--- src/rtl/twiddle_fetch.sv ---
// Twiddle address generator and output register for a radix-2 FFT: walks every
// stage/butterfly pair, reads the ROM and hands words downstream over valid/ready.
module twiddle_fetch #(
  parameter int WORD_SIZE = 74,
  parameter int LOG2_N    = 8,
  parameter int MEM_SIZE  = 128,
  parameter int ADDR_SIZE = $clog2(MEM_SIZE)
) (
  input  logic                      i_clk,
  input  logic                      i_reset_n,
  input  logic                      i_start,
  output logic                      o_read_en,
  output logic [ADDR_SIZE-1:0]      o_read_addr,
  input  logic [WORD_SIZE-1:0]      i_read_data,
  output logic [WORD_SIZE-1:0]      o_twiddle,
  output logic                      o_valid,
  input  logic                      i_ready,
  output logic [$clog2(LOG2_N)-1:0] o_stage,
  output logic                      o_busy,
  output logic                      o_done
);

  localparam int SW = $clog2(LOG2_N);
  localparam logic [SW-1:0]        S_LAST = SW'(LOG2_N - 1);
  localparam logic [ADDR_SIZE-1:0] K_LAST = ADDR_SIZE'(MEM_SIZE - 1);

  typedef enum logic [1:0] {IDLE, RUN, DRAIN, DONE} state_t;

  state_t                 state_reg, state_next;
  logic                   start_reg;
  logic [SW-1:0]          s_reg, s_next;
  logic [ADDR_SIZE-1:0]   k_reg, k_next;
  logic [WORD_SIZE-1:0]   twiddle_reg;
  logic [SW-1:0]          stage_reg;
  logic                   valid_reg;

  logic                   load;
  logic                   accept;
  logic                   last_load;
  logic [ADDR_SIZE-1:0]   k_mask;
  logic [SW-1:0]          shift_amt;
  logic [ADDR_SIZE-1:0]   addr_calc;

  assign load      = (state_reg == RUN) && (!valid_reg || i_ready);
  assign accept    = valid_reg && i_ready;
  assign last_load = load && (s_reg == S_LAST) && (k_reg == K_LAST);

  // k mod 2^s: keep only the low s bits of k
  generate
    for (genvar gi = 0; gi < ADDR_SIZE; gi++) begin : g_mask
      assign k_mask[gi] = (int'(s_reg) > gi);
    end
  endgenerate

  assign shift_amt = S_LAST - s_reg;
  assign addr_calc = (k_reg & k_mask) << shift_amt;

  // State register
  always_ff @(posedge i_clk) begin
    if (!i_reset_n) begin
      state_reg <= IDLE;
    end else begin
      state_reg <= state_next;
    end
  end

  // Next-state logic
  always_comb begin
    state_next = state_reg;
    case (state_reg)
      IDLE:    if (start_reg) state_next = RUN;
      RUN:     if (last_load) state_next = DRAIN;
      DRAIN:   if (accept)    state_next = DONE;
      DONE:    state_next = IDLE;
      default: state_next = IDLE;
    endcase
  end

  // Output logic
  always_comb begin
    o_read_en   = 1'b0;
    o_read_addr = '0;
    o_busy      = (state_reg != IDLE);
    o_done      = (state_reg == DONE);
    if (load) begin
      o_read_en   = 1'b1;
      o_read_addr = addr_calc;
    end
  end

  // Stage/butterfly counters; held at zero in IDLE so a new run starts clean
  always_comb begin
    s_next = s_reg;
    k_next = k_reg;
    if (state_reg == IDLE) begin
      s_next = '0;
      k_next = '0;
    end else if (load) begin
      if (k_reg == K_LAST) begin
        k_next = '0;
        s_next = s_reg + 1'b1;
      end else begin
        k_next = k_reg + 1'b1;
      end
    end
  end

  // Start is registered, giving a two-edge latency from request to first load
  always_ff @(posedge i_clk) begin
    if (!i_reset_n) begin
      start_reg   <= 1'b0;
      s_reg       <= '0;
      k_reg       <= '0;
      twiddle_reg <= '0;
      stage_reg   <= '0;
      valid_reg   <= 1'b0;
    end else begin
      start_reg <= i_start && (state_reg == IDLE);
      s_reg     <= s_next;
      k_reg     <= k_next;
      if (load) begin
        twiddle_reg <= i_read_data;
        stage_reg   <= s_reg;
        valid_reg   <= 1'b1;
      end else if (accept) begin
        valid_reg <= 1'b0;
      end
    end
  end

  assign o_twiddle = twiddle_reg;
  assign o_stage   = stage_reg;
  assign o_valid   = valid_reg;

endmodule

--- config.mk ---
export PLATFORM = asap7
export DESIGN_NAME = twiddle_fetch
export DESIGN_NICKNAME = d
export VERILOG_FILES = /design/src/rtl/twiddle_fetch.sv
export SDC_FILE = /design/constraint.sdc
export NUM_CORES = 1
export LEC_CHECK = 0
export ABC_AREA = 1
export BUFFER_PORTS_ARGS = -buffer_cell BUFx4_ASAP7_75t_R
export CAP_MARGIN = 0
export CELL_PAD_IN_SITES_DETAIL_PLACEMENT = 1
export CELL_PAD_IN_SITES_GLOBAL_PLACEMENT = 2
export CORE_UTILIZATION = 33
export CORNER = BC
export DETAILED_ROUTE_END_ITERATION = 8
export PLACE_DENSITY_LB_ADDON = 0.15
export REMOVE_ABC_BUFFERS = 1
export SYNTH_ARGS = -nofsm -noshare
export SYNTH_HDL_FRONTEND = slang
export SYNTH_SLANG_ARGS = --single-unit
export TNS_END_PERCENT = 20
--- constraint.sdc ---
# times in ps, capacitances in fF
create_clock -name i_clk -period 490 [get_ports i_clk]
set_input_delay 49 -clock i_clk [delete_from_list [all_inputs] [get_ports i_clk]]
set_output_delay 49 -clock i_clk [all_outputs]
set_load 5 [all_outputs]
==> results_dict.tcl, run 1 <==
set metrics [dict create \
    max_stage_delay_ps 80 \
    clk_latency_ps 49 \
    start_kind "flip-flop" \
    powerDensity_mw_per_mm2 10460 \
    largest_reg_flops 74 \
    die_w_um 15.37 \
    worst_slack_ps 120.7 \
    final_nets 689 \
    root_buffer "BUFx4" \
    htreeDepth 3 \
    setup_violations 0 \
    post_drt_wl_per_cell_um 2.053 \
    synth_area_sq_um 58.99 \
    diodes 0 \
    synth_top_area_share_pct 44.98 \
    hpwl_mm 1.076 \
    path_cells "NOR2x1 > NAND2x2 > NOR2x1 > NAND2x1 > NOR2x1 > BUFx4" \
    final_area_sq_um 78.50 \
    avgViaCountPerCell 6.234 \
    critical_path_class "reg -> out" \
    grt_usage_pct 7.660 \
    clockBufferDepth 2 \
    end_kind "output pin" \
    cts_tree "built" \
    drc_errors 0 \
    cts_resized 0 \
    cp_max_fo 55 \
    wl_mm 1.466 \
    dieArea_sq_um 236.2 \
    crit_arrival_ps 320 \
    postSynthCellCount 463 \
    dpl-instance-area_sq_um 76.25 \
    status "finished, final reports clean" \
    async_flop_share_pct 0 \
    wl_m2_um 585 \
    dp_cells 698 \
    yosysUniqueCellTypes 27 \
    dr.first_iter.drc_count 53 \
    grt-ovfl-total 0 \
    slowest_stage "NAND2x2" \
    postCtsSetupRepairBufs 0 \
    grt_max_degree 56 \
    cts_buffers 9 \
    max-vdd-ir-drop_mv 2.205 \
    area_delta_synth_final_pct 33.07 \
    finalHoldViolations 0 \
    start_util_pct 33.43 \
    yosys_warnings 1 \
    clk_pin_slew_ps 22 \
    fin_hold_ws_ps 12.32 \
    dpl_worst_slack_ps 176.3 \
    yosys-top-cells-count "OA21x2, DFFHQNx1, INVx1" \
    synth.most_common_cell "OA21x2" \
    drive_above_1_share_pct 58.60 \
    drv_slew 0 \
    period_needed_ps 369.3 \
    yosysSeqAreaShare_pct 44.98 \
    grt_pass1_wl_mm 2.233 \
    grt_pass1_vias 4407 \
    clock_sinks 91 \
    dr.pass1.iters 2 \
    yosys_register_bits 91 \
    die_y_um 15.37 \
    m3_length_um 653 \
    synth.area.top_cells "DFFHQNx1, OA21x2, INVx1, NAND2x1, BUFx2" \
    worst_slew_pin_slew_ps 177.2 \
    path_common_cell "NOR2x1" \
    num_vias 4451 \
    hold_path_class "in -> reg" \
    tns_ps 0 \
    avgSynthCellArea_sq_um 0.1274 \
    ioPinCount 166 \
    rows 49 \
    grt_setup_unrepaired "false" \
    synth_top_area_cell "DFFHQNx1" \
    gp_congestion 0.5319 \
    skew_ps 4.210 \
    ant_nets 0 \
    max_freq_mhz 2708 \
    ys.flop_type "DFFHQNx1" \
    core_sq_um 176.5 \
    layoutNonFillerInstCount 714 \
    io_buffer_count 165 \
    maxCapViolations 0 \
    p_leak_nw 53.64 \
    ctsHoldBuffers 0 \
    post-route-period-util_pct 75.36 \
    wl_m4_um 111 \
    slew_headroom_pct 44.62 \
    required_ps 441 \
]
metrics by stage:
step / total power [mW] / util (%)
2_1_floorplan: 0.5274 / -
3_3_place_gp: 0.6227 / 43.21
3_5_place_dp: 0.6246 / 43.21
4_1_cts: 0.8290 / 44.48
5_1_grt: 0.8461 / 44.48
6_report: 0.8215 / 44.48
layout make-up:
class | instances | area (sq um)
Clock buffer | 15 | 2.172
Sequential cell | 91 | 26.54
Timing Repair Buffer | 168 | 17.10
Fill cell | 1150 | 97.96
Clock inverter | 1 | 0.07290
Multi-Input combinational cell | 247 | 25.53
Tap cell | 98 | 2.858
Inverter | 94 | 4.228
final timing paths:
check,start,endpoint,slack [ps],cells past startpoint
max,state_reg[0]$_SDFFE_PN0P_,o_read_addr[1],121,6
min reg2reg,k_reg[6]$_SDFFE_PP0P_,k_reg[6]$_SDFFE_PP0P_,47,1
min,i_start,start_reg$_SDFF_PN0_,12,2
max reg2reg,state_reg[0]$_SDFFE_PN0P_,k_reg[5]$_SDFFE_PP0P_,186,7
where the power goes:
group | switching [mW] | internal (mW)
registers | 0.0111 | 0.334
logic | 0.133 | 0.133
clock network | 0.0963 | 0.114
total | 0.240 | 0.581
cells in the final DEF, fill, tap and decap left out, types with 2 or more instances in the layout:
cell,netlist,layout
AND2x2,5,5
AND3x1,7,7
AND3x2,2,2
AO21x1,4,4
AOI21x1,12,12
BUFx12,0,2
BUFx3,7,3
BUFx4,0,174
BUFx4f,0,3
DFFHQNx1,91,91
INVx1,90,90
INVx2,2,2
INVx4,2,2
NAND2x1,20,20
NAND2x2,4,4
NOR2x1,17,17
NOR2x2,3,3
OA21x2,155,155
OAI21x1,8,8
OR2x2,2,2
OR4x1,2,2
kinds of logic (layout without fill, tap and decap cells):
family,after synthesis,count (layout),share of synthesized area [%]
compound gates,182,182,32.25
buf+inv,125,278,11.74
flops,91,91,44.98
simple gates,64,64,10.75
xor+xnor,1,1,0.2719
critical path, delay by kind of cell, from the launching register on:
| family | cells | cell delay (ps) |
|---|---|---|
| DFF | 1 | 62 |
| and+or+nand+nor | 5 | 174 |
| buffers and inverters | 1 | 26 |
routing by layer:
metal  vias to the layer above  global-route usage, %  share of wire [%]
M2                        2340                  16.73                 40
M1                        1763                      -                  -
M6                           0                      0                  0
M5                           0                  3.844                7.8
M7                           -                      0                  0
M4                         121                  2.590                7.6
M3                         227                  14.48                 45
Power figures use the tool's default switching activity.
==> run 2, diff against run 1 <==
--- a/config.mk
+++ b/config.mk
@@ -5,12 +5,12 @@
 export SDC_FILE = /design/constraint.sdc
 export NUM_CORES = 1
 export LEC_CHECK = 0
-export ABC_AREA = 1
+export ABC_AREA = 0
 export BUFFER_PORTS_ARGS = -buffer_cell BUFx4_ASAP7_75t_R
 export CAP_MARGIN = 0
 export CELL_PAD_IN_SITES_DETAIL_PLACEMENT = 1
 export CELL_PAD_IN_SITES_GLOBAL_PLACEMENT = 2
-export CORE_UTILIZATION = 33
+export CORE_UTILIZATION = 28
 export CORNER = BC
 export DETAILED_ROUTE_END_ITERATION = 8
 export PLACE_DENSITY_LB_ADDON = 0.15
==> constraint.sdc (replaced) <==
# times in ps, capacitances in fF
create_clock -name i_clk -period 337 [get_ports i_clk]
set_input_delay 33.7 -clock i_clk [delete_from_list [all_inputs] [get_ports i_clk]]
set_output_delay 33.7 -clock i_clk [all_outputs]
set_load 5 [all_outputs]
==> run 2 against run 1 <==
Compared with the run above: non-clock buffer count rose by 1; global-route usage is 0.94 points lower; critical path depth shrank 1; first-iteration DRC count rose by 32%; via count is 1.7% lower; count of clock-buffer cells in the layout is 1 lower; register-to-register slack got worse by 120 ps; worst setup slack worse by 110 ps; clock skew is 1.1 ps lower; total power grew 20%; sequential share of layout area increased by 0.46 points; critical endpoint is now o_read_en.
==> results_dict.tcl, run 2 <==
set metrics [dict create \
    synth_area_sq_um 57.62 \
    yosys_warnings 1 \
    path_common_cell "INVx3" \
    wl_mm 1.478 \
    m3_length_um 614 \
    post-route-period-util_pct 96.59 \
    avgSynthCellArea_sq_um 0.1261 \
    slew_headroom_pct 53.33 \
    reg2reg_slack_ps 70 \
    path_cells "INVx3 > OR3x2 > INVx3 > BUFx6f > BUFx4" \
    critical_path_class "reg -> out" \
    rr_startpoint "state_reg[1]$_SDFFE_PN0P_" \
    critPathBufInv 4 \
    drive_above_1_share_pct 59.38 \
    min_to "start_reg$_SDFF_PN0_" \
    regToRegEndpoint "k_reg[0]$_SDFFE_PP0P_" \
    required_ps 303 \
    largest_reg_flops 74 \
    worst_slew_pin_slew_ps 149.4 \
    final_nets 682 \
    core_sq_um 200.9 \
    cp_max_fo 38 \
    post_drt_wl_per_cell_um 2.076 \
    p_leak_nw 53.66 \
    die_y_um 16.35 \
    seq_area_sq_um 26.54 \
    cpLargestDelayFamily "buffers and inverters" \
    powerDensity_mw_per_mm2 12770 \
    yosysSeqAreaShare_pct 46.05 \
    dr.first_iter.drc_count 70 \
    grt-ovfl-total 0 \
    finalHoldViolations 0 \
    postSynthCellCount 457 \
    clock_sinks 91 \
    postCtsSetupRepairBufs 0 \
    wl_m2_um 631 \
    start_kind "flip-flop" \
    async_flop_share_pct 0 \
    dieArea_sq_um 267.2 \
    worst_hold_startpoint "i_start" \
    yosys_register_bits 91 \
    rows 52 \
    hold_path_class "in -> reg" \
    ioPinCount 166 \
    grt_setup_unrepaired "false" \
    hold_path_depth 3 \
    max_freq_mhz 3072 \
    drv_slew 0 \
    hpwl_mm 1.076 \
    root_buffer "BUFx4" \
    worstRegToRegCells 6 \
    multi_input_area_sq_um 24.29 \
    yosysUniqueCellTypes 27 \
    fin_util_pct 38.54 \
    ant_nets 0 \
    wl_m4_um 139 \
    diodes 0 \
    clk_pin_slew_ps 20 \
    num_vias 4374 \
    htreeDepth 3 \
    synth_top_area_cell "DFFHQNx1" \
    grt_pass1_vias 4393 \
    fin_hold_ws_ps 11.51 \
    yosys-top-cells-count "INVx1, DFFHQNx1, OA211x2" \
    synth.area.top_cells "DFFHQNx1, OA211x2, OR2x2, INVx1, BUFx2" \
    mostFrequentLayoutCell "BUFx4" \
    topRoutingLayerUsed "M5" \
    status "finished, final reports clean" \
    setup_violations 0 \
    cts_tree "built" \
    dr.pass1.iters 4 \
    max-vdd-ir-drop_mv 2.515 \
    maxCapViolations 0 \
    final_cell_mix "BUFx4, INVx1, DFFHQNx1" \
    clk_latency_ps 48 \
    start_util_pct 28.68 \
    synth.most_common_cell "INVx1" \
    skew_ps 3.063 \
    slowest_stage "DFFHQNx1" \
    grt_pass1_wl_mm 2.275 \
    area_delta_synth_final_pct 34.39 \
    cts_buffers 9 \
    clockBufferDepth 2 \
    drc_errors 0 \
    period_needed_ps 325.5 \
    grt_usage_pct 6.719 \
    max_stage_delay_ps 60 \
    fillCellCount 1218 \
    die_w_um 16.35 \
    gp_congestion 0.5386 \
    grt_max_degree 86 \
    end_kind "output pin" \
    ys.flop_type "DFFHQNx1" \
    synth_top_area_share_pct 46.05 \
    avgViaCountPerCell 6.143 \
    p_total_mw 0.9885 \
    io_buffer_count 165 \
    crit_arrival_ps 292 \
]
==> run 2: changes by cell type in the layout (fill, tap and decap cells not counted), sizes merged, moves of 10 or more <==
| cell | before | now |
|---|---|---|
| NOR2 | 20 | 6 |
| OR2 | 2 | 75 |
| OA21 | 155 | 5 |
| AOI21 | 12 | 2 |
| NAND2 | 24 | 14 |
| OA211 | 0 | 83 |
==> run 2: metal layers <==
metal / GRT usage, % / vias to the layer above
M1: - / 1780
M2: 15.72 / 2279
M3: 12.11 / 224
M4: 2.347 / 91
M5: 2.896 / 0
M6: 0 / 0
M7: 0 / -
==> run 2: stage by stage <==
stage                     cell area (sq um)  setup WS [ps]  instances  setup TNS [ps]
after floorplan                       55.02         -20.66        424          -46.23
after global placement                75.22          66.26        696               0
after detailed placement              75.22          64.14        696               0
after CTS                             77.42          14.54        712               0
after global routing                  77.43          7.384        712               0
final                                 77.43          11.48        712               0
==> run 2: report_power, final <==
group	switching [mW]	internal (mW)
clock	0.143	0.157
combinational	0.111	0.121
sequential	0.00938	0.447
==> run 2: final cells by class <==
cell class                      count  share of cell area [%]
Timing Repair Buffer              169                   22.26
Clock inverter                      1                  0.1506
Clock buffer                       14                   2.598
Sequential cell                    91                   34.27
Inverter                           95                   5.442
Multi-Input combinational cell    238                   31.37
Tap cell                          104                   3.916
==> run 2: tightest hold or removal path: cells and delay by family <==
family	cells	cell delay (ps)
buffers and inverters	2	27
and+or+nand+nor	1	12
==> run 2: cell families after synthesis <==
group,Yosys count,share of synthesized area [%]
DFF,91,46.05
AOI/OAI and AO/OA,104,21.10
buffers and inverters,128,11.79
and+or+nand+nor,132,20.50
xor gates and xnor gates,2,0.5567
==> run 2: how the worst max path moves through the flow <==
stage,from,to,depth (start not counted)
finish,state_reg[1]$_SDFFE_PN0P_,o_read_en,5
global route,state_reg[1]$_SDFFE_PN0P_,o_read_en,5
CTS,state_reg[1]$_SDFFE_PN0P_,o_read_en,5
detailed placement,state_reg[1]$_SDFFE_PN0P_,k_reg[0]$_SDFFE_PP0P_,6
global placement,state_reg[1]$_SDFFE_PN0P_,k_reg[0]$_SDFFE_PP0P_,6
floorplan,state_reg[1]$_SDFFE_PN0P_,o_read_addr[6],4
==> run 2: what timing repair did <==
action,4_1_cts,5_1_grt
endpoints found under the setup margin,0,1
endpoints found under the hold margin,1,0
hold buffers,1,0
resized for setup,0,1
==> run 3, diff against run 2 <==
--- a/config.mk
+++ b/config.mk
@@ -10,9 +10,11 @@
 export CAP_MARGIN = 0
 export CELL_PAD_IN_SITES_DETAIL_PLACEMENT = 1
 export CELL_PAD_IN_SITES_GLOBAL_PLACEMENT = 2
+export CORE_ASPECT_RATIO = 0.8
 export CORE_UTILIZATION = 28
 export CORNER = BC
 export DETAILED_ROUTE_END_ITERATION = 8
+export MAX_ROUTING_LAYER = M5
 export PLACE_DENSITY_LB_ADDON = 0.15
 export REMOVE_ABC_BUFFERS = 1
 export SYNTH_ARGS = -nofsm -noshare
==> run 3 against run 2 <==
Compared with the run above: utilization shrank 0.14 points; clock power grew 19%; critical path depth grew 1; worst setup slack lost 3.9 ps; sequential power is essentially flat; critical path type unchanged; critical endpoint is now o_read_addr[0]; largest cell class unchanged; largest power group unchanged; highest routed layer unchanged.
==> results_dict.tcl, run 3 (synthesis gave the netlist of run 2 again) <==
set metrics [dict create \
    status "finished, final reports clean" \
    worstSetupStartpoint "o_valid$_SDFFE_PN0P_" \
    drv_slew 0 \
    dpl_worst_slack_ps 82.93 \
    wl_m4_um 147 \
    finalHoldViolations 0 \
    die_w_um 18.04 \
    num_vias 4376 \
    grt_pass1_vias 4313 \
    htreeDepth 3 \
    clockBufferDepth 2 \
    switchingPower_mw 0.2708 \
    drive_above_1_share_pct 59.90 \
    fillCellCount 1229 \
    ant_nets 0 \
    switching_share_pct 25.86 \
    grt-ovfl-total 0 \
    mostFrequentLayoutCell "BUFx4" \
    dr.pass1.iters 4 \
    max_stage_delay_ps 46 \
    crit_arrival_ps 296 \
    path_common_cell "BUFx4" \
    skew_ps 3.026 \
    post-route-period-util_pct 97.76 \
    clock_sinks 91 \
    rows 47 \
    slew_headroom_pct 38.90 \
    required_ps 303 \
    dieArea_sq_um 267.5 \
    fin_util_pct 38.41 \
    grt_max_degree 86 \
    diodes 0 \
    pwr-share-comb_pct 22.4 \
    end_kind "output pin" \
    max-vdd-ir-drop_mv 4.712 \
    maxCapViolations 0 \
    internal_power_mw 0.7765 \
    cp_max_fo 77 \
    layoutNonFillerInstCount 705 \
    clk_latency_ps 48 \
    worst_slew_pin_slew_ps 195.5 \
    drc_errors 0 \
    grt_usage_pct 8.814 \
    worst_slack_ps 7.560 \
    largest_reg_flops 74 \
    critPathBufInv 3 \
    dp_cells 687 \
    start_util_pct 28.41 \
    clk_pin_slew_ps 21 \
    cpLargestDelayFamily "simple AND/OR/NAND/NOR gates" \
    worst_hold_startpoint "i_start" \
    gp_congestion 0.5547 \
    m3_length_um 621 \
    hpwl_mm 1.065 \
    cts_tree "built" \
    final_nets 685 \
    final_cell_mix "BUFx4, INVx1, DFFHQNx1" \
    root_buffer "BUFx4" \
    path_cells "NOR2x1 > OR3x2 > BUFx4 > OR3x1 > INVx1 > BUFx4" \
    avgViaCountPerCell 6.207 \
    rr_startpoint "o_valid$_SDFFE_PN0P_" \
    dr.first_iter.drc_count 82 \
    clockPowerShare_pct 34.0 \
    core_sq_um 202.8 \
    period_needed_ps 329.4 \
    post_drt_wl_per_cell_um 2.149 \
    ioPinCount 166 \
    hold_path_class "in -> reg" \
    critical_path_class "reg -> out" \
    start_kind "flip-flop" \
    p_total_mw 1.047 \
    io_buffer_count 165 \
    die_y_um 14.83 \
    pwr-share-seq_pct 43.6 \
    setup_violations 0 \
    grt_pass1_wl_mm 2.313 \
    wl_m2_um 664 \
    max_freq_mhz 3035 \
    cts_buffers 9 \
    p_leak_nw 54.68 \
    area_delta_synth_final_pct 35.20 \
    powerDensity_mw_per_mm2 13440 \
    wl_mm 1.515 \
    slowest_stage "DFFHQNx1" \
]
run 3: cell types whose count changed in the layout (fill, tap and decap cells not counted), moves of 2 or more:
cell / delta
DFFHQNx2: +2
BUFx3: +3
DFFHQNx1: -2
BUFx24: +2
run 3: worst reg2reg max path, delay by kind of cell, from the launching register on:
kind / cells / stage delay (ps)
AOI/OAI and AO/OA: 1 / 26
buffers and inverters: 1 / 32
DFF: 1 / 46
and+or+nand+nor: 3 / 146
run 3: final timing paths:
check	end	slack (ps)	cells past startpoint
setup / recovery	o_read_addr[0]	8	6
hold / removal	start_reg$_SDFF_PN0_	11	3
setup reg to reg	o_twiddle[54]$_SDFFE_PN0P_	86	5
hold reg to reg	k_reg[6]$_SDFFE_PP0P_	44	1
run 3: area by class of cell:
type	instances	area [sq um]	area share (%)
Multi-Input combinational cell	238	24.29	31.18
Clock buffer	13	2.464	3.163
Tap cell	94	2.741	3.519
Inverter	95	4.199	5.390
Timing Repair Buffer	172	17.45	22.40
Sequential cell	91	26.56	34.10
Clock inverter	2	0.1895	0.2433
run 3: power by group through the flow:
| stage | sequential [mW] | combinational, mW | clock (mW) |
|---|---|---|---|
| final | 0.457 | 0.235 | 0.356 |
| after global routing | 0.458 | 0.244 | 0.375 |
| after CTS | 0.457 | 0.237 | 0.365 |
| after detailed placement | 0.473 | 0.235 | 0 |
| after global placement | 0.473 | 0.235 | 0 |
| after floorplan | 0.472 | 0.133 | 0 |
run 3: per-stage QoR:
step / area (sq um) / hold WS (ps) / TNS, ps
after floorplan: 55.02 / 33.16 / -46.23
after global placement: 74.96 / 44.37 / 0
after detailed placement: 74.96 / 44.05 / 0
after CTS: 77.68 / 7.752 / 0
after global routing: 77.90 / 7.395 / -1.195
final: 77.90 / 10.51 / 0
run 3: routing by layer:
metal	global-route usage, %	share of wire [%]	up-vias
M6	-	0	0
M3	11.43	41	219
M4	3.237	9.7	94
M2	16.24	44	2277
M1	-	-	1786
M5	2.731	5.5	0
M7	-	0	-
run 3: repair_timing:
action	CTS	global route
resized for setup	0	3
hold buffers	1	0
setup buffers	0	2
hold endpoints to repair	1	0
setup endpoints to repair	0	1
